==> config.mk <==
export PLATFORM = ihp-sg13g2
export DESIGN_NAME = ad7606_read_sequencer_flat
export DESIGN_NICKNAME = d
export VERILOG_FILES = /design/src/rtl/daq_pkg.sv /design/src/rtl/ad7606_read_sequencer_if.sv /design/src/rtl/daq_tick_gen.sv /design/src/rtl/ad7606_read_sequencer.sv /design/src/flat_wrapper.sv
export SDC_FILE = /design/constraint.sdc
export NUM_CORES = 1
export LEC_CHECK = 0
export BUFFER_PORTS_ARGS = -buffer_cell sg13g2_buf_2
export CAP_MARGIN = 20
export CORE_MARGIN = 24
export CORE_UTILIZATION = 40
export DETAILED_ROUTE_END_ITERATION = 8
export MAX_ROUTING_LAYER = Metal4
export SYNTH_ARGS = -nofsm -noshare
export SYNTH_HDL_FRONTEND = slang
export SYNTH_SLANG_ARGS = --single-unit
==> constraint.sdc <==
create_clock -name clk_i -period 1.5 [get_ports clk_i]
set_input_delay 0.075 -clock clk_i [delete_from_list [all_inputs] [get_ports clk_i]]
set_output_delay 0.075 -clock clk_i [all_outputs]
set_load 0.02 [all_outputs]
==> src/rtl/daq_pkg.sv <==
// Shared types and default timing for the AD7606 read sequencer.
// State encoding and default cycle counts live here so tick and sequencer logic agree.
package daq_pkg;

    typedef enum logic [2:0] {
        ST_IDLE,
        ST_CONV,
        ST_WAIT_HI,
        ST_WAIT_LO,
        ST_RD_L,
        ST_RD_H
    } daq_state_e;

    localparam int unsigned DEF_NUM_CH   = 8;
    localparam int unsigned DEF_CONV_LOW = 4;
    localparam int unsigned DEF_RD_LOW   = 3;
    localparam int unsigned DEF_RD_HIGH  = 2;
    localparam int unsigned DEF_BUSY_TO  = 64;

    localparam int unsigned TMR_W = 16;

    // Down-counters load cycles-1 and finish on the cycle they read zero.
    function automatic logic [TMR_W-1:0] tmr_load(input int unsigned cycles);
        return TMR_W'(cycles - 1);
    endfunction

endpackage

==> src/rtl/ad7606_read_sequencer_if.sv <==
// ADC parallel bus plus FIFO write port of the AD7606 read sequencer.
// master = sequencer side, slave = ADC/FIFO side.
interface ad7606_read_sequencer_if;
    logic        convst_o;
    logic        cs_n_o;
    logic        rd_n_o;
    logic        busy_i;
    logic        frstdata_i;
    logic [15:0] db_i;
    logic [15:0] wrdata_o;
    logic        wrreq_o;
    logic        wrfull_i;

    modport master (
        output convst_o, cs_n_o, rd_n_o, wrdata_o, wrreq_o,
        input  busy_i, frstdata_i, db_i, wrfull_i
    );

    modport slave (
        input  convst_o, cs_n_o, rd_n_o, wrdata_o, wrreq_o,
        output busy_i, frstdata_i, db_i, wrfull_i
    );
endinterface

==> src/rtl/daq_tick_gen.sv <==
// Conversion trigger: counts 0..period_i and emits a registered one-cycle tick on wrap.
// A zero period or a dropped enable parks the counter at 0 with no ticks.
module daq_tick_gen
    import daq_pkg::*;
(
    input  logic        clk_i,
    input  logic        reset_i,
    input  logic        enable_i,
    input  logic [15:0] period_i,
    output logic        tick_o
);

    logic [15:0] cnt_q, cnt_d;
    logic        tick_q, tick_d;

    always_comb begin
        cnt_d  = '0;
        tick_d = 1'b0;
        if (enable_i && (period_i != '0)) begin
            // >= keeps the counter sane if period_i is lowered below the current count
            if (cnt_q >= period_i) begin
                tick_d = 1'b1;
            end else begin
                cnt_d = cnt_q + 16'd1;
            end
        end
    end

    always_ff @(posedge clk_i or posedge reset_i) begin
        if (reset_i) begin
            cnt_q  <= '0;
            tick_q <= 1'b0;
        end else begin
            cnt_q  <= cnt_d;
            tick_q <= tick_d;
        end
    end

    assign tick_o = tick_q;

endmodule

==> src/rtl/ad7606_read_sequencer.sv <==
// AD7606 conversion/readout sequencer: CONVST pulse, BUSY handshake, NUM_CH parallel reads
// into a FIFO, with sticky overrun / missed-trigger / busy-timeout / framing flags.
//
// state      | meaning
// -----------+---------------------------------------------------
// ST_IDLE    | waiting for a trigger tick
// ST_CONV    | CONVST held low for CONV_LOW cycles
// ST_WAIT_HI | waiting up to BUSY_TO cycles for BUSY to rise
// ST_WAIT_LO | conversion running, waiting for BUSY to fall
// ST_RD_L    | RD low for RD_LOW cycles, sample DB on last cycle
// ST_RD_H    | RD high for RD_HIGH cycles, advance channel
module ad7606_read_sequencer
    import daq_pkg::*;
#(
    parameter int unsigned NUM_CH   = DEF_NUM_CH,
    parameter int unsigned CONV_LOW = DEF_CONV_LOW,
    parameter int unsigned RD_LOW   = DEF_RD_LOW,
    parameter int unsigned RD_HIGH  = DEF_RD_HIGH,
    parameter int unsigned BUSY_TO  = DEF_BUSY_TO
) (
    input  logic                           clk_i,
    input  logic                           reset_i,
    input  logic                           enable_i,
    input  logic [15:0]                    period_i,
    ad7606_read_sequencer_if.master        bus,
    output logic                           overrun_o,
    output logic                           missed_o,
    output logic                           busy_err_o,
    output logic                           frame_err_o,
    input  logic                           clr_i
);

    localparam logic [TMR_W-1:0] CONV_LD  = tmr_load(CONV_LOW);
    localparam logic [TMR_W-1:0] BUSY_LD  = tmr_load(BUSY_TO);
    localparam logic [TMR_W-1:0] RDL_LD   = tmr_load(RD_LOW);
    localparam logic [TMR_W-1:0] RDH_LD   = tmr_load(RD_HIGH);
    localparam logic [3:0]       LAST_IDX = 4'(NUM_CH - 1);

    logic tick;

    daq_tick_gen u_tick (
        .clk_i    (clk_i),
        .reset_i  (reset_i),
        .enable_i (enable_i),
        .period_i (period_i),
        .tick_o   (tick)
    );

    daq_state_e        state_q, state_d;
    logic [TMR_W-1:0]  tmr_q, tmr_d;
    logic [3:0]        idx_q, idx_d;
    logic              convst_q, convst_d;
    logic              cs_n_q, cs_n_d;
    logic              rd_n_q, rd_n_d;
    logic [15:0]       wrdata_q, wrdata_d;
    logic              wr_pend_q, wr_pend_d;
    logic              overrun_q, overrun_d;
    logic              missed_q, missed_d;
    logic              busy_err_q, busy_err_d;
    logic              frame_err_q, frame_err_d;
    logic              set_busy_err;
    logic              set_frame_err;

    always_comb begin
        state_d       = state_q;
        tmr_d         = tmr_q;
        idx_d         = idx_q;
        convst_d      = convst_q;
        cs_n_d        = cs_n_q;
        rd_n_d        = rd_n_q;
        wrdata_d      = wrdata_q;
        wr_pend_d     = 1'b0;
        set_busy_err  = 1'b0;
        set_frame_err = 1'b0;

        unique case (state_q)
            ST_IDLE: begin
                if (tick) begin
                    state_d  = ST_CONV;
                    convst_d = 1'b0;
                    tmr_d    = CONV_LD;
                end
            end
            ST_CONV: begin
                if (tmr_q == '0) begin
                    state_d  = ST_WAIT_HI;
                    convst_d = 1'b1;
                    tmr_d    = BUSY_LD;
                end else begin
                    tmr_d = tmr_q - 1'b1;
                end
            end
            ST_WAIT_HI: begin
                if (bus.busy_i) begin
                    state_d = ST_WAIT_LO;
                end else if (tmr_q == '0) begin
                    state_d      = ST_IDLE;
                    set_busy_err = 1'b1;
                end else begin
                    tmr_d = tmr_q - 1'b1;
                end
            end
            ST_WAIT_LO: begin
                if (!bus.busy_i) begin
                    state_d = ST_RD_L;
                    idx_d   = '0;
                    cs_n_d  = 1'b0;
                    rd_n_d  = 1'b0;
                    tmr_d   = RDL_LD;
                end
            end
            ST_RD_L: begin
                if (tmr_q == '0) begin
                    state_d       = ST_RD_H;
                    wrdata_d      = bus.db_i;
                    wr_pend_d     = 1'b1;
                    // FRSTDATA must be high exactly on channel 0
                    set_frame_err = (bus.frstdata_i != (idx_q == '0));
                    rd_n_d        = 1'b1;
                    tmr_d         = RDH_LD;
                    if (idx_q == LAST_IDX) begin
                        cs_n_d = 1'b1;
                    end
                end else begin
                    tmr_d = tmr_q - 1'b1;
                end
            end
            ST_RD_H: begin
                if (tmr_q == '0) begin
                    if (idx_q == LAST_IDX) begin
                        state_d = ST_IDLE;
                        idx_d   = '0;
                    end else begin
                        state_d = ST_RD_L;
                        idx_d   = idx_q + 4'd1;
                        rd_n_d  = 1'b0;
                        tmr_d   = RDL_LD;
                    end
                end else begin
                    tmr_d = tmr_q - 1'b1;
                end
            end
            default: begin
                state_d  = ST_IDLE;
                convst_d = 1'b1;
                cs_n_d   = 1'b1;
                rd_n_d   = 1'b1;
            end
        endcase

        // Sticky flags: a set in the same cycle as clr_i wins
        overrun_d   = (wr_pend_q & bus.wrfull_i) | (overrun_q & ~clr_i);
        missed_d    = (tick & (state_q != ST_IDLE)) | (missed_q & ~clr_i);
        busy_err_d  = set_busy_err | (busy_err_q & ~clr_i);
        frame_err_d = set_frame_err | (frame_err_q & ~clr_i);
    end

    always_ff @(posedge clk_i or posedge reset_i) begin
        if (reset_i) begin
            state_q     <= ST_IDLE;
            tmr_q       <= '0;
            idx_q       <= '0;
            convst_q    <= 1'b1;
            cs_n_q      <= 1'b1;
            rd_n_q      <= 1'b1;
            wrdata_q    <= '0;
            wr_pend_q   <= 1'b0;
            overrun_q   <= 1'b0;
            missed_q    <= 1'b0;
            busy_err_q  <= 1'b0;
            frame_err_q <= 1'b0;
        end else begin
            state_q     <= state_d;
            tmr_q       <= tmr_d;
            idx_q       <= idx_d;
            convst_q    <= convst_d;
            cs_n_q      <= cs_n_d;
            rd_n_q      <= rd_n_d;
            wrdata_q    <= wrdata_d;
            wr_pend_q   <= wr_pend_d;
            overrun_q   <= overrun_d;
            missed_q    <= missed_d;
            busy_err_q  <= busy_err_d;
            frame_err_q <= frame_err_d;
        end
    end

    assign bus.convst_o  = convst_q;
    assign bus.cs_n_o    = cs_n_q;
    assign bus.rd_n_o    = rd_n_q;
    assign bus.wrdata_o  = wrdata_q;
    // The FIFO full check has to see the write cycle itself, so the strobe is gated here
    assign bus.wrreq_o   = wr_pend_q & ~bus.wrfull_i;
    assign overrun_o     = overrun_q;
    assign missed_o      = missed_q;
    assign busy_err_o    = busy_err_q;
    assign frame_err_o   = frame_err_q;

endmodule

==> src/flat_wrapper.sv <==
// flat-port wrapper written by rule: the top's interface ports become plain ports
module ad7606_read_sequencer_flat import daq_pkg::*;
#(
    parameter int unsigned NUM_CH   = DEF_NUM_CH,
    parameter int unsigned CONV_LOW = DEF_CONV_LOW,
    parameter int unsigned RD_LOW   = DEF_RD_LOW,
    parameter int unsigned RD_HIGH  = DEF_RD_HIGH,
    parameter int unsigned BUSY_TO  = DEF_BUSY_TO
)
  (clk_i, reset_i, enable_i, period_i, overrun_o, missed_o, busy_err_o, frame_err_o, clr_i, bus_convst_o, bus_cs_n_o, bus_rd_n_o, bus_wrdata_o, bus_wrreq_o, bus_busy_i, bus_frstdata_i, bus_db_i, bus_wrfull_i);
  ad7606_read_sequencer_if bus_i ();
  input  logic clk_i;
  input  logic reset_i;
  input  logic enable_i;
  input  logic [15:0] period_i;
  output logic overrun_o;
  output logic missed_o;
  output logic busy_err_o;
  output logic frame_err_o;
  input  logic clr_i;
  output wire logic [$bits(bus_i.convst_o)-1:0] bus_convst_o;
  output wire logic [$bits(bus_i.cs_n_o)-1:0] bus_cs_n_o;
  output wire logic [$bits(bus_i.rd_n_o)-1:0] bus_rd_n_o;
  output wire logic [$bits(bus_i.wrdata_o)-1:0] bus_wrdata_o;
  output wire logic [$bits(bus_i.wrreq_o)-1:0] bus_wrreq_o;
  input wire logic [$bits(bus_i.busy_i)-1:0] bus_busy_i;
  input wire logic [$bits(bus_i.frstdata_i)-1:0] bus_frstdata_i;
  input wire logic [$bits(bus_i.db_i)-1:0] bus_db_i;
  input wire logic [$bits(bus_i.wrfull_i)-1:0] bus_wrfull_i;
  assign bus_convst_o = bus_i.convst_o;
  assign bus_cs_n_o = bus_i.cs_n_o;
  assign bus_rd_n_o = bus_i.rd_n_o;
  assign bus_wrdata_o = bus_i.wrdata_o;
  assign bus_wrreq_o = bus_i.wrreq_o;
  assign bus_i.busy_i = bus_busy_i;
  assign bus_i.frstdata_i = bus_frstdata_i;
  assign bus_i.db_i = bus_db_i;
  assign bus_i.wrfull_i = bus_wrfull_i;
  ad7606_read_sequencer #(.NUM_CH(NUM_CH), .CONV_LOW(CONV_LOW), .RD_LOW(RD_LOW), .RD_HIGH(RD_HIGH), .BUSY_TO(BUSY_TO)) u_core (.clk_i(clk_i), .reset_i(reset_i), .enable_i(enable_i), .period_i(period_i), .bus(bus_i), .overrun_o(overrun_o), .missed_o(missed_o), .busy_err_o(busy_err_o), .frame_err_o(frame_err_o), .clr_i(clr_i));
endmodule
# --- After elaboration in Yosys (flattened, before gate mapping) ---
# Index checks and enable logic that the tools add are counted.
totals:
  reg_bits: 64
  latchBits: 0
  ram_bits: 0
  romBits: 0
  input_bits: 39
  out_inout_bits: 24
  wordCells: 112
  n_memories: 0
op_classes:
  addsub: 3
  n_mul: 0
  div_mod_pow: 0
  magnitude_cmp: 1
  eq_ne: 18
  shift: 0
  mux: 42
  bitwise_logic: 16
  reduce_logical: 18
ops:
  columns: ["operator", "n"]
  rows:
  - ["2-to-1 mux 16 bit", 10]
  - ["case mux 16 bit (6 select lines)", 1]
  - ["2-to-1 mux 3 bit", 8]
  - ["case mux 3 bit (6 select lines)", 1]
  - ["adder 16 x 1 -> 16 bit, second input constant", 1]
  - ["greater-or-equal comparator 16 bit", 1]
  - ["logical NOT 16 bit", 1]
  - ["nonzero test 16 bit", 1]
  - ["subtractor 16 x 1 -> 16 bit, second input constant", 1]
  - ["2-to-1 mux 1 bit", 15]
  - ["2-to-1 mux 4 bit", 3]
  - ["AND reduction 6 bit", 2]
  - ["inequality test 2 bit, second input constant", 5]
  - ["inequality test 2 x 1 -> 1 bit, second input constant", 4]
  - ["case mux 4 bit (2 select lines)", 1]
  - ["OR reduction 4 bit", 2]
  - ["bitwise AND 1 bit", 7]
  - ["== test 3 x 2 -> 1 bit, second input constant", 2]
  - ["== test 3 bit, second input constant", 2]
  - ["case mux 1 bit (3 select lines)", 2]
  - ["AND reduction 3 bit", 2]
  - ["nonzero test 6 bit", 1]
  - ["inverter 1 bit", 5]
  - ["AND reduction 5 bit", 1]
  - ["16 further kinds", 19]

# --- Longest topological paths before layout ---
# Gate-level depths: netlist (run 1).
logic_depth:
  depth_word: 5
  mapped_depth: 9
  depth_no_buf: 6

# --- By module ---
# Synthesis (run 1) repeated with hierarchy kept, for this count alone.
unflattened:
  hier_cells: 363
  hier_area_um2: 6159.8
by_module_without_submodules:
  columns: ["module", "instances", "cells_each", "area_each_um2", "seq_area_each_um2"]
  rows:
  - ["ad7606_read_sequencer", 1, 231, 4154.9, 2302.5]
  - ["daq_tick_gen", 1, 132, 2004.9, 832.8]

# --- Least setup slack after synthesis (run 1) ---
# OpenSTA, ideal clock, no wires.
synth_path:
  kind: "reg-to-reg"
  start: "register u_core.tmr_q[0]"
  end: "register u_core.wrdata_q[10], in the netlist u_core.bus.wrdata_o[10]"
  setup_time_ns: 0.122
  arrival_time_ns: 1.304
  t_required_ns: 1.378
  slack_ns: 0.074
  stages_incl_launch_ff: 9
  n_path_buf: 3
  synth_period_minus_slack_ns: 1.426
  path_cell_list: "dfrbpq_1 > nor4_2 > nand4_1 > buf_4 > nor3_2 > nor2b_2 > buf_8 > buf_16 > mux2_1"
synth_between:
  elab_chain_len: 2
synth_rtl:
  columns: ["element", "line", "text"]
  rows:
  - ["start: declaration", "ad7606_read_sequencer.sv:50", "logic [TMR_W-1:0] tmr_q, tmr_d;"]
  - ["start signal: assignment", "ad7606_read_sequencer.sv:174", "tmr_q <= tmr_d;"]
  - ["logical NOT 16 bit", "ad7606_read_sequencer.sv:113", "if (tmr_q == '0) begin"]
  - ["AND reduction 2 bit (no source line)", null, null]
  - ["end signal: assignment", "ad7606_read_sequencer.sv:179", "wrdata_q <= wrdata_d;"]
  - ["end: declaration", "ad7606_read_sequencer.sv:55", "logic [15:0] wrdata_q, wrdata_d;"]
# Every way passes these cells.
# A chain may end at the register's enable or synchronous reset.

# --- Final worst setup path (run 1) ---
layout_path:
  start: "register u_core.tmr_q[4]"
  end: "register u_core.wrdata_q[4], in the netlist u_core.bus.wrdata_o[4]"
# The elaborated chain is that of the path after synthesis.

==> key figures, run 1 <==
STA
  – Fin. Hold Viols: 0
  – TNS Setup: 0 ns
  – Fmax: 0.7129 GHz
  – Tmin final: 1.403 ns
  – Max-fanout violation count: 1
  – Slew Limit Headroom: 0.8900
  – Least-Margin Pin Slew: 0.2758 ns
  – Setup Skew: 0.005455 ns
  – RSZ-0062 raised after global routing: no
  – Slew Viols, Final: 0
  – Final setup vio count: 0
  – Final Cycle Share: 0.9352

Yosys
  – Syn_nets: 406
  – Area contributors post-synth: dfrbpq_1 (50%), o21ai_1 (4.8%), mux2_1 (4.4%), nor3_1 (4.1%), nand2b_1 (3.3%)
  – Sequential share of the synthesized area: 0.5012
  – Post-synth top area cell: dfrbpq_1
  – Synth warn: 1
  – Synthesized flop and latch total: 64
  – Top cell type's share of synthesized area: 0.5012
  – Library cells used by synthesis: 33
  – Synthesized cell area: 6256 um2
  – Post-synthesis cell count: 367
  – Post-Syn Area per Cell: 17.05 um2

Worst setup path
  – Worst EP arrival: 1.61 ns
  – Critical Path End Type: flop
  – Crit path depth: 7
  – CP cell instances: nor4_2 -> nand4_1 -> buf_1 -> nor3_2 -> nor2b_2 -> buf_2 -> mux2_2
  – R2R cell count: 7
  – Setup Crit Path Kind: reg2reg
  – Worst path slowest cell: dfrbpq_1
  – CP bufs+invs: 2
  – Req. time, crit path: 1.71 ns
  – Critical Path Max Stage Delay: 0.20 ns
  – CP startpoint kind: flop
  – CP max FO: 6
  – CP top delay family: simple AND/OR/NAND/NOR gates

Clocking
  – Skew-Pair Late Insertion Delay: 0.33 ns
  – Clock-pin slew on the worst setup and hold paths: 0.03 ns
  – TritonCTS buffer count: 17
  – TritonCTS clock tree: built
  – Htree depth: 4
  – Deepest clock path buffer count: 2
  – CTS Root Cell: buf_4
  – Sink Count: 64

Power
  – Net Switching: 0.001592 W
  – Clock power share: 0.216
  – Power per cell area: 766.6 nW/um2
  – Leakage: 509.4 nW
  – Combinational Power Share: 0.276
  – Sequential power share: 0.508
  – Max VDD drop: 12270 uV
  – PnR Total Power: 0.005903 W
  – P_int: 0.004311 W
  – Switch share: 0.2696

Hold path
  – Hold Path Class: in2reg
  – Worst hold stages: 4

Drt
  – DRT Pass-1 Iters: 4
  – Final wirelength: 12570 um
  – DR iter-0 viols: 142
  – Metal3 wire length: 5079 um
  – Routed wl Metal4: 156 um
  – Via Count: 2978
  – Number of remaining DRC errors: 0
  – WL per Instance: 25.55 um
  – Post-route ant nets: 0
  – Vias/cell: 6.053
  – Metal2 WL: 7334 um

Place
  – Input/output buffers: 62
  – GP Congestion: 0.5932
  – HPWL after detailed placement: 9597 um

Flow run
  – Max capacitance violation total: 0

Floorplanning
  – I/O pin total: 63
  – Well Taps: 0
  – Cell row count: 32
  – Total core area: 15100 um2
  – Die area: 29950 um2
  – Initial core utilization: 0.4144
  – Horiz. Die Dim: 173.1 um
  – Chip height: 173.1 um

Final layout
  – N_diodes: 0
  – Share of cells above drive strength 1: 0.2053
  – Commonest non-fill, non-tap cells in the layout: buf_2 (69), dfrbpq_1 (64), o21ai_1 (33), buf_1 (30), nor3_1 (28)
  – Final net count: 533
  – Area Overhead vs Synth: 23.09%
  – Commonest non-fill, non-tap cell in the layout: buf_2

Run status
  – Failing checks: fanout limit
  – Status: finished with violations

GRT
  – Global-route wire length before repair: 20130 um
  – Total GRT Usage: 0.07886
  – Vias in the first global route: 3142
  – Pin count of the biggest net entering global routing: 17
  – Total grt overflow: 0
  – Initial antenna violation count: 0
==> state kept, by name, indices dropped and copies added (netlist names) <==
| name | count |
|---|---|
| u_core.bus.convst_o | 1 |
| u_core.bus.cs_n_o | 1 |
| u_core.bus.rd_n_o | 1 |
| u_core.bus.wrdata_o | 16 |
| u_core.busy_err_o | 1 |
| u_core.frame_err_o | 1 |
| u_core.idx_q | 4 |
| u_core.missed_o | 1 |
| u_core.overrun_o | 1 |
| u_core.state_q | 3 |
| u_core.tmr_q | 16 |
| u_core.u_tick.cnt_q | 16 |
| u_core.u_tick.tick_o | 1 |
| u_core.wr_pend_q | 1 |
==> path summary, 6_finish.rpt <==
check,slack (ns),end,from
worst max-delay path,0.1,u_core.bus.wrdata_o[4]$_DFFE_PP0P_,u_core.tmr_q[4]$_DFFE_PP0P_
worst min-delay path,0.08,u_core.frame_err_o$_DFF_PP0_,bus_frstdata_i
worst max register to register,0.1,u_core.bus.wrdata_o[4]$_DFFE_PP0P_,u_core.tmr_q[4]$_DFFE_PP0P_
worst min register to register,0.29,u_core.tmr_q[15]$_DFFE_PP0P_,u_core.tmr_q[15]$_DFFE_PP0P_
max in group asynchronous,0.97,u_core.tmr_q[11]$_DFFE_PP0P_,reset_i
min in group asynchronous,0.10,u_core.bus.wrdata_o[12]$_DFFE_PP0P_,reset_i
==> power groups by stage <==
stage / clock network [W] / logic [W] / registers, W
global route: 0.00137 / 0.00180 / 0.00303
floorplan: 0 / 0.00107 / 0.00303
detailed placement: 0 / 0.00157 / 0.00302
CTS: 0.00129 / 0.00161 / 0.00300
finish: 0.00127 / 0.00163 / 0.00300
global placement: 0 / 0.00155 / 0.00301
==> worst reg2reg max path, stage by stage (launching register included) <==
cell and delay (ns):
dfrbpq_1 0.20, nor4_2 0.17, nand4_1 0.16, buf_1 0.11
nor3_2 0.11, nor2b_2 0.18, buf_2 0.16, mux2_2 0.20
==> metal layers <==
layer	part of all wire	global-route usage
Metal5	0	-
Metal3	0.40	0.08549
Metal4	0.012	0
Metal2	0.58	0.1492
==> cells in the mapped netlist (all sizes together) <==
library cell	number
dfrbpq	64
o21ai	33
nor3	29
nand2	24
nand2b	23
nor2b	22
a21oi	21
mux2	21
nor2	21
inv	19
buf	13
a21o	11
xnor2	11
xor2	10
nand4	9
nor4	9
a22oi	7
nand3	5
or2	4
and2	3
nand3b	3
a221oi	2
and3	2
and4	1
==> per-stage QoR <==
stage,hold WS (ns),std cells,instance area (um2),worst slack (ns),utilization
floorplan,0.2041,367,6256,0.07358,-
global placement,0.2609,453,6926,0.04107,0.4588
detailed placement,0.2649,453,6926,0.07539,0.4588
CTS,0.01397,491,7660,0.05590,0.5075
global route,0.06593,492,7700,0.0001139,0.5101
finish,0.07681,492,7700,0.09726,0.5101
==> repair_timing <==
| item | 4_1_cts | 5_1_grt |
|---|---|---|
| setup buffers | 0 | 1 |
| setup endpoints to repair | 0 | 40 |
| hold buffers | 21 | 0 |
| resized for setup | 0 | 8 |
| hold endpoints to repair | 20 | 0 |
==> cells by family (layout without fill, tap and decap cells) <==
kind of cell | Yosys count | in the layout | synth area share
muxes | 21 | 21 | 0.06265
and+or+nand+nor | 155 | 155 | 0.2265
xor gates and xnor gates | 21 | 21 | 0.04873
buffers and inverters | 32 | 157 | 0.04351
AOI/OAI and AO/OA | 74 | 74 | 0.1174
DFF | 64 | 64 | 0.5012
==> final cells by class <==
class / instances / area (um2)
sequential: 64 / 3135
inverter: 19 / 103.4
multi-input combinational: 271 / 2869
clock buffer: 17 / 391.9
timing repair buffer: 121 / 1201
fill: 856 / 7395
(Power assumes the default switching activity.)
==> run 2: changes to the inputs <==
- ABC_AREA: default -> 1
- BUFFER_PORTS_ARGS: -buffer_cell sg13g2_buf_2 -> default
- DONT_BUFFER_PORTS: default -> 1
==> run 2 against run 1 <==
- the run ends with hold timing, fanout limit unresolved
- first-iteration DRC count is 4.9% lower
- clock power barely moved
- register-to-register slack got worse by 0.09 ns
- critical path type unchanged
- largest cell class unchanged
- largest power group unchanged
==> key figures, run 2 <==
Run status
  – Status: finished with violations (unchanged)
  – Failing checks: hold timing, fanout limit (was fanout limit)

Final layout
  – Commonest non-fill, non-tap cells in the layout: inv_1 (65), dfrbpq_1 (60), nor2_1 (48), buf_1 (44), nand2_1 (41) (was buf_2 (69), dfrbpq_1 (64), o21ai_1 (33), buf_1 (30), nor3_1 (28))
  – Commonest non-fill, non-tap cell in the layout: inv_1 (was buf_2)
  – N_diodes: 0 (unchanged)
  – Share of cells above drive strength 1: 0.2072 (was 0.2053)
  – Final net count: 567 (was 533)
  – Area Overhead vs Synth: 23.24% (was 23.09%)
  – Fill cells: 836 (was 856)

Drt
  – DRT Pass-1 Iters: 4 (unchanged)
  – WL per Instance: 23.51 um (was 25.55 um)
  – Metal3 wire length: 5396 um (was 5079 um)
  – Number of remaining DRC errors: 0 (unchanged)
  – Metal2 WL: 6713 um (was 7334 um)
  – Via Count: 3058 (was 2978)
  – Post-route ant nets: 0 (unchanged)
  – DR iter-0 viols: 135 (was 142)
  – Vias/cell: 5.814 (was 6.053)
  – Max Used Layer: Metal4 (unchanged)
  – Routed wl Metal4: 258 um (was 156 um)
  – Final wirelength: 12370 um (was 12570 um)

Yosys
  – Post-synth top area cell: dfrbpq_1 (unchanged)
  – Post-synth top cells: inv_1 (68), dfrbpq_1 (64), nand2_1 (61), nor2_1 (61), a21oi_1 (32) (was dfrbpq_1 (64), o21ai_1 (33), nor3_1 (28))
  – Most used DFF post-synth: dfrbpq_1 (unchanged)
  – Synthesized cell area: 6425 um2 (was 6256 um2)
  – Syn_nets: 470 (was 406)
  – Post-Syn Area per Cell: 14.91 um2 (was 17.05 um2)
  – Post-synthesis cell count: 431 (was 367)
  – Library cells used by synthesis: 28 (was 33)
  – Count leader, synth: inv_1 (was dfrbpq_1)
  – Area contributors post-synth: dfrbpq_1 (49%), nand2_1 (6.9%), nor2_1 (6.9%), inv_1 (5.8%), a21oi_1 (4.5%) (was dfrbpq_1 (50%), o21ai_1 (4.8%), mux2_1 (4.4%), nor3_1 (4.1%), nand2b_1 (3.3%))
  – Top cell type's share of synthesized area: 0.4880 (was 0.5012)
  – Sequential share of the synthesized area: 0.4880 (was 0.5012)
  – Synthesized flop and latch total: 64 (unchanged)
  – Synth warn: 1 (unchanged)

Worst setup path
  – Setup Crit Path Kind: reg2reg (unchanged)
  – CP cell instances: nor2_2 -> nand4_1 -> nor3_2 -> nand3_1 -> nor2_2 -> nand2_2 -> nor3_2 -> buf_2 -> nand2_2 -> buf_2 -> nand2_2 -> nor2_2 -> nand2_2 -> o21ai_1 (was nor4_2 -> nand4_1 -> buf_1 -> nor3_2 -> nor2b_2 -> buf_2 -> mux2_2)
  – CP max FO: 4 (was 6)
  – Worst EP arrival: 1.70 ns (was 1.61 ns)
  – Worst r2r src: u_core.tmr_q[0]$_DFFE_PP0P_ (was u_core.tmr_q[4]$_DFFE_PP0P_)
  – Crit path depth: 14 (was 7)
  – CP dominant cell by count: nand2_2
  – Critical Path End Type: flop (unchanged)
  – CP startpoint kind: flop (unchanged)
  – Critical Path Max Stage Delay: 0.18 ns (was 0.20 ns)
  – CP bufs+invs: 2 (unchanged)
  – R2R cell count: 14 (was 7)
  – Worst path slowest cell: dfrbpq_1 (unchanged)
  – CP startpoint: u_core.tmr_q[0]$_DFFE_PP0P_ (was u_core.tmr_q[4]$_DFFE_PP0P_)
  – Req. time, crit path: 1.71 ns (about the same)
  – CP top delay family: simple AND/OR/NAND/NOR gates (unchanged)

STA
  – Slew Limit Headroom: 0.9058 (was 0.8900)
  – Least-Margin Pin Slew: 0.2363 ns (was 0.2758 ns)
  – Tmin final: 1.491 ns (was 1.403 ns)
  – Max-fanout violation count: 1 (unchanged)
  – RSZ-0062 raised after global routing: yes (was no)
  – Final setup vio count: 0 (unchanged)
  – Slew Viols, Final: 0 (unchanged)
  – TNS Setup: 0 ns (unchanged)
  – Final Cycle Share: 0.9939 (was 0.9352)
  – Fin. Hold Viols: 1 (was 0)
  – Setup Skew: 0.005081 ns (was 0.005455 ns)
  – Hold WS: -0.001665 ns (was 0.07681 ns)
  – Fmax: 0.6708 GHz (was 0.7129 GHz)

Power
  – Max VDD drop: 9547 uV (was 12270 uV)
  – P_int: 0.003151 W (was 0.004311 W)
  – PnR Total Power: 0.003709 W (was 0.005903 W)
  – Sequential power share: 0.621 (was 0.508)
  – Clock power share: 0.343 (was 0.216)
  – Net Switching: 0.0005573 W (was 0.001592 W)
  – Switch share: 0.1502 (was 0.2696)
  – Leakage: 521.3 nW (was 509.4 nW)
  – Combinational Power Share: 0.036 (was 0.276)
  – Power per cell area: 468.4 nW/um2 (was 766.6 nW/um2)

Floorplanning
  – Well Taps: 0 (unchanged)
  – Total core area: 15330 um2 (was 15100 um2)
  – Chip height: 174.7 um (was 173.1 um)
  – Cell row count: 32 (unchanged)
  – Horiz. Die Dim: 174.7 um (was 173.1 um)
  – Initial core utilization: 0.4192 (was 0.4144)
  – Die area: 30530 um2 (was 29950 um2)
  – I/O pin total: 63 (unchanged)

Clocking
  – Sink Count: 64 (unchanged)
  – CTS Root Cell: buf_4 (unchanged)
  – Deepest clock path buffer count: 2 (unchanged)
  – Clock-pin slew on the worst setup and hold paths: 0.03 ns (about the same)
  – TritonCTS buffer count: 17 (unchanged)
  – Htree depth: 4 (unchanged)
  – TritonCTS clock tree: built (unchanged)
  – Skew-Pair Late Insertion Delay: 0.33 ns (about the same)

GRT
  – Total GRT Usage: 0.07554 (was 0.07886)
  – Total grt overflow: 0 (unchanged)
  – Pin count of the biggest net entering global routing: 17 (unchanged)
  – Vias in the first global route: 3112 (was 3142)
  – Global-route wire length before repair: 19140 um (was 20130 um)
  – Initial antenna violation count: 0 (unchanged)

Place
  – Input/output buffers: 0 (was 62)
  – GP Congestion: 0.6812 (was 0.5932)
  – HPWL after detailed placement: 9154 um (was 9597 um)

Hold path
  – Hold_sp: period_i[13] (was bus_frstdata_i)
  – Worst hold stages: 4 (unchanged)
  – Hold Path Class: in2reg (unchanged)

Flow run
  – Max capacitance violation total: 0 (unchanged)
## run 2: logic make-up after synthesis
kind of cell    share of synthesized area
simple gates                       0.2443
buf+inv                           0.07795
flops                              0.4880
compound gates                    0.09258
xor+xnor                          0.04971
mux                               0.04745
## run 2: layout make-up
type	count	area, um2	share of cell area
Clock buffer	17	391.9	0.04950
Inverter	69	386.5	0.04881
Sequential cell	64	3143	0.3969
Multi-Input combinational cell	291	2954	0.3731
Timing Repair Buffer	85	1043	0.1318
## run 2: power by group through the flow
stage	sequential, W	combinational [W]	clock, W
detailed placement	0.00232	0.0000867	0
global placement	0.00232	0.0000841	0
floorplan	0.00232	0.0000607	0
global route	0.00230	0.000147	0.00137
finish	0.00230	0.000134	0.00127
CTS	0.00230	0.000120	0.00129
## run 2: worst paths after layout
kind | end | slack (ns)
setup / recovery | u_core.tmr_q[13]$_DFFE_PP0P_ | 0.009
hold / removal | u_core.u_tick.tick_o$_DFF_PP0_ | -0.002
setup reg to reg | u_core.tmr_q[13]$_DFFE_PP0P_ | 0.009
hold reg to reg | u_core.bus.convst_o$_DFFE_PP1P_ | 0.29
max in group asynchronous | u_core.tmr_q[3]$_DFFE_PP0P_ | 0.99
min in group asynchronous | u_core.idx_q[1]$_DFFE_PP0P_ | 0.12
## run 2: through the flow
stage / cell area (um2) / cells / worst slack (ns) / utilization
6_report: 7918 / 526 / 0.009132 / 0.5166
5_1_grt: 7918 / 526 / -0.1145 / 0.5166
4_1_cts: 7519 / 510 / 0.0009187 / 0.4905
3_5_place_dp: 6753 / 470 / -0.02234 / 0.4406
3_3_place_gp: 6753 / 470 / 0.003464 / 0.4406
2_1_floorplan: 6550 / 431 / -0.1171 / -
## run 2: timing repair
action	4_1_cts	5_1_grt
setup buffers	1	17
endpoints found under the hold margin	22	0
hold buffers	22	0
pin swaps	0	21
resized for setup	2	51
endpoints found under the setup margin	10	54
## run 2: worst register-to-register path, stage delays in order, from the launching register on
cell and delay (ns):
dfrbpq_1 0.18, nor2_2 0.08, nand4_1 0.14, nor3_2 0.11
nand3_1 0.13, nor2_2 0.09, nand2_2 0.07, nor3_2 0.13
buf_2 0.12, nand2_2 0.08, buf_2 0.10, nand2_2 0.03
nor2_2 0.03, nand2_2 0.03, o21ai_1 0.05
## run 2: per-layer routing
metal,track usage,vias to the layer above
Metal1,-,1635
Metal4,0,0
Metal5,-,-
Metal3,0.09115,75
Metal2,0.1311,1348
==> run 3: changes to the inputs <==
--- a/config.mk
+++ b/config.mk
@@ -7,3 +7,3 @@
 export LEC_CHECK = 0
-export ABC_AREA = 1
+export ABC_AREA = 0
 export CAP_MARGIN = 20
==> constraint.sdc (replaced) <==
create_clock -name clk_i -period 1.5 [get_ports clk_i]
set_input_delay 0.15 -clock clk_i [delete_from_list [all_inputs] [get_ports clk_i]]
set_output_delay 0.15 -clock clk_i [all_outputs]
set_load 0.02 [all_outputs]
==> run 3 against run 2 <==
- the run ends with fanout limit unresolved
- global-route usage shrank 0.050 points
- routed wire length is 4.6% lower
- critical path depth shrank 8
- via count decreased by 9.2%
- register-to-register slack improved by 0.08 ns
- sequential power rose by 34%
- cell count down 18%
- non-clock buffer count shrank 27
- largest power group unchanged
==> key figures, run 3 (synthesis results as in run 1) <==
GRT
  – Total grt overflow: 0 (unchanged)
  – Global-route wire length before repair: 18940 um (was 19140 um)
  – Initial antenna violation count: 0 (unchanged)
  – Pin count of the biggest net entering global routing: 17 (unchanged)
  – Vias in the first global route: 2865 (was 3112)
  – Total GRT Usage: 0.07504 (was 0.07554)

Hold path
  – Hold_sp: bus_frstdata_i (was period_i[13])
  – Hold Path Class: in2reg (unchanged)
  – Worst Hold Endpoint: u_core.frame_err_o$_DFF_PP0_ (was u_core.u_tick.tick_o$_DFF_PP0_)
  – Worst hold stages: 3 (was 4)

Worst setup path
  – CP max FO: 6 (was 4)
  – Critical Path Max Stage Delay: 0.22 ns (was 0.18 ns)
  – CP startpoint kind: flop (unchanged)
  – Worst EP arrival: 1.62 ns (was 1.70 ns)
  – Reg2Reg Capture Point: u_core.bus.wrdata_o[6]$_DFFE_PP0P_ (was u_core.tmr_q[13]$_DFFE_PP0P_)
  – Critical Path End Type: flop (unchanged)
  – CP cell instances: nor4_2 -> nand4_1 -> nor3_2 -> nor2b_2 -> buf_1 -> mux2_2 (was nor2_2 -> nand4_1 -> nor3_2 -> nand3_1 -> nor2_2 -> nand2_2 -> nor3_2 -> buf_2 -> nand2_2 -> buf_2 -> nand2_2 -> nor2_2 -> nand2_2 -> o21ai_1)
  – Reg2Reg Setup Slack: 0.09 ns (was 0.009 ns)
  – R2R cell count: 6 (was 14)
  – Setup Crit Path Kind: reg2reg (unchanged)
  – Worst r2r src: u_core.tmr_q[1]$_DFFE_PP0P_ (was u_core.tmr_q[0]$_DFFE_PP0P_)
  – Worst path slowest cell: mux2_2 (was dfrbpq_1)
  – Req. time, crit path: 1.71 ns (about the same)

STA
  – Final Cycle Share: 0.9423 (was 0.9939)
  – TNS Setup: 0 ns (unchanged)
  – Tmin final: 1.413 ns (was 1.491 ns)
  – Least-Margin Pin Slew: 0.3152 ns (was 0.2363 ns)
  – Fin. Hold Viols: 0 (was 1)
  – Fmax: 0.7075 GHz (was 0.6708 GHz)
  – Slew Limit Headroom: 0.8743 (was 0.9058)
  – Max-fanout violation count: 1 (unchanged)
  – Setup Skew: 0.008958 ns (was 0.005081 ns)
  – Slew Viols, Final: 0 (unchanged)
  – Final setup vio count: 0 (unchanged)
  – Worst setup margin: 0.08659 ns (was 0.009132 ns)
  – Hold WS: 0.05130 ns (was -0.001665 ns)
  – RSZ-0062 raised after global routing: no (was yes)

Power
  – Leakage: 540.4 nW (was 521.3 nW)
  – Max VDD drop: 11040 uV (was 9547 uV)
  – Power per cell area: 803.0 nW/um2 (was 468.4 nW/um2)

Final layout
  – Commonest non-fill, non-tap cell in the layout: dfrbpq_1 (was inv_1)
  – N_diodes: 0 (unchanged)
  – Fill cells: 874 (was 836)
  – Area of the multi-input gates: 2863 um2 (was 2954 um2)
  – Register area: 3135 um2 (was 3143 um2)
  – Share of cells above drive strength 1: 0.08625 (was 0.2072)
  – Final net count: 470 (was 567)
  – Commonest non-fill, non-tap cells in the layout: dfrbpq_1 (64), o21ai_1 (33), buf_1 (31), nor3_1 (28), nand2_1 (24) (was inv_1 (65), dfrbpq_1 (60), nor2_1 (48), buf_1 (44), nand2_1 (41))
  – Area Overhead vs Synth: 13.95% (was 23.24%)

Floorplanning
  – Die area: 29950 um2 (was 30530 um2)
  – Horiz. Die Dim: 173.1 um (was 174.7 um)
  – Initial core utilization: 0.4144 (was 0.4192)
  – Chip height: 173.1 um (was 174.7 um)
  – Cell row count: 32 (unchanged)
  – Well Taps: 0 (unchanged)
  – I/O pin total: 63 (unchanged)
  – Total core area: 15100 um2 (was 15330 um2)

Drt
  – Metal3 wire length: 4850 um (was 5396 um)
  – DR iter-0 viols: 115 (was 135)
  – WL per Instance: 27.51 um (was 23.51 um)
  – Routed wl Metal4: 208 um (was 258 um)
  – Via Count: 2777 (was 3058)
  – Post-route ant nets: 0 (unchanged)
  – Final wirelength: 11800 um (was 12370 um)
  – Metal2 WL: 6743 um (was 6713 um)
  – DRT Pass-1 Iters: 4 (unchanged)
  – Number of remaining DRC errors: 0 (unchanged)
  – Vias/cell: 6.473 (was 5.814)

Clocking
  – Sink Count: 64 (unchanged)
  – CTS Root Cell: buf_4 (unchanged)
  – Htree depth: 4 (unchanged)
  – TritonCTS buffer count: 17 (unchanged)
  – Clock-pin slew on the worst setup and hold paths: 0.03 ns (about the same)
  – Skew-Pair Late Insertion Delay: 0.33 ns (about the same)
  – TritonCTS clock tree: built (unchanged)
  – Deepest clock path buffer count: 2 (unchanged)

Run status
  – Failing checks: fanout limit (was hold timing, fanout limit)
  – Status: finished with violations (unchanged)

Place
  – HPWL after detailed placement: 9243 um (was 9154 um)
  – GP Congestion: 0.6076 (was 0.6812)
  – Post-Place Setup Slack: 0.04642 ns (was -0.02234 ns)
  – Input/output buffers: 0 (unchanged)

Flow run
  – Max capacitance violation total: 0 (unchanged)
==> run 3: worst max-delay path, delay by kind of cell (launching register included) <==
family                 cells  cell delay (ns)
buffers and inverters      1             0.19
DFF                        1             0.21
and+or+nand+nor            4             0.66
muxes                      1             0.22
==> run 3: worst max path at each step <==
stage	start	end	slack [ns]	cells past startpoint
finish	u_core.tmr_q[1]$_DFFE_PP0P_	u_core.bus.wrdata_o[6]$_DFFE_PP0P_	0.09	6
global route	u_core.state_q[0]$_DFFE_PP0P_	u_core.tmr_q[3]$_DFFE_PP0P_	0.0002	6
CTS	u_core.u_tick.cnt_q[15]$_DFF_PP0_	u_core.u_tick.cnt_q[2]$_DFF_PP0_	0.05	7
detailed placement	u_core.u_tick.cnt_q[15]$_DFF_PP0_	u_core.u_tick.cnt_q[2]$_DFF_PP0_	0.05	7
global placement	u_core.u_tick.cnt_q[15]$_DFF_PP0_	u_core.u_tick.cnt_q[1]$_DFF_PP0_	0.05	7
floorplan	reset_i	u_core.bus.convst_o$_DFFE_PP1P_	0.02	1
==> run 3: layout make-up <==
| cell class | instances | share of cell area |
|---|---|---|
| inverter | 19 | 0.01451 |
| timing repair buffer | 58 | 0.08908 |
| clock buffer | 17 | 0.05498 |
| sequential | 64 | 0.4398 |
| multi-input combinational | 271 | 0.4016 |
==> run 3: per-layer routing <==
metal	track usage	vias to the layer above	part of all wire
Metal1	-	1453	-
Metal2	0.1415	1276	0.57
Metal3	0.08173	48	0.41
Metal4	0	0	0.018
Metal5	-	-	0
==> run 3: through the flow <==
| stage | power [W] | cells | utilization | instance area, um2 |
|---|---|---|---|---|
| final | 0.005724 | 429 | 0.4722 | 7129 |
| after global routing | 0.006029 | 429 | 0.4722 | 7129 |
| after CTS | 0.005731 | 425 | 0.4685 | 7073 |
| after detailed placement | 0.004446 | 389 | 0.4220 | 6370 |
| after global placement | 0.004426 | 389 | 0.4220 | 6370 |
| after floorplan | 0.004100 | 367 | - | 6256 |
==> run 3: power by group <==
part	switching (W)	internal (W)
Clock	0.000441	0.000801
Sequential	0.000275	0.00281
Combinational	0.000798	0.000601
Total	0.00151	0.00421
==> run 3: repair_timing <==
| item | CTS | global route |
|---|---|---|
| setup buffers | 0 | 3 |
| setup endpoints to repair | 0 | 16 |
| resized for setup | 0 | 3 |
| hold buffers | 19 | 1 |
| hold endpoints to repair | 22 | 1 |
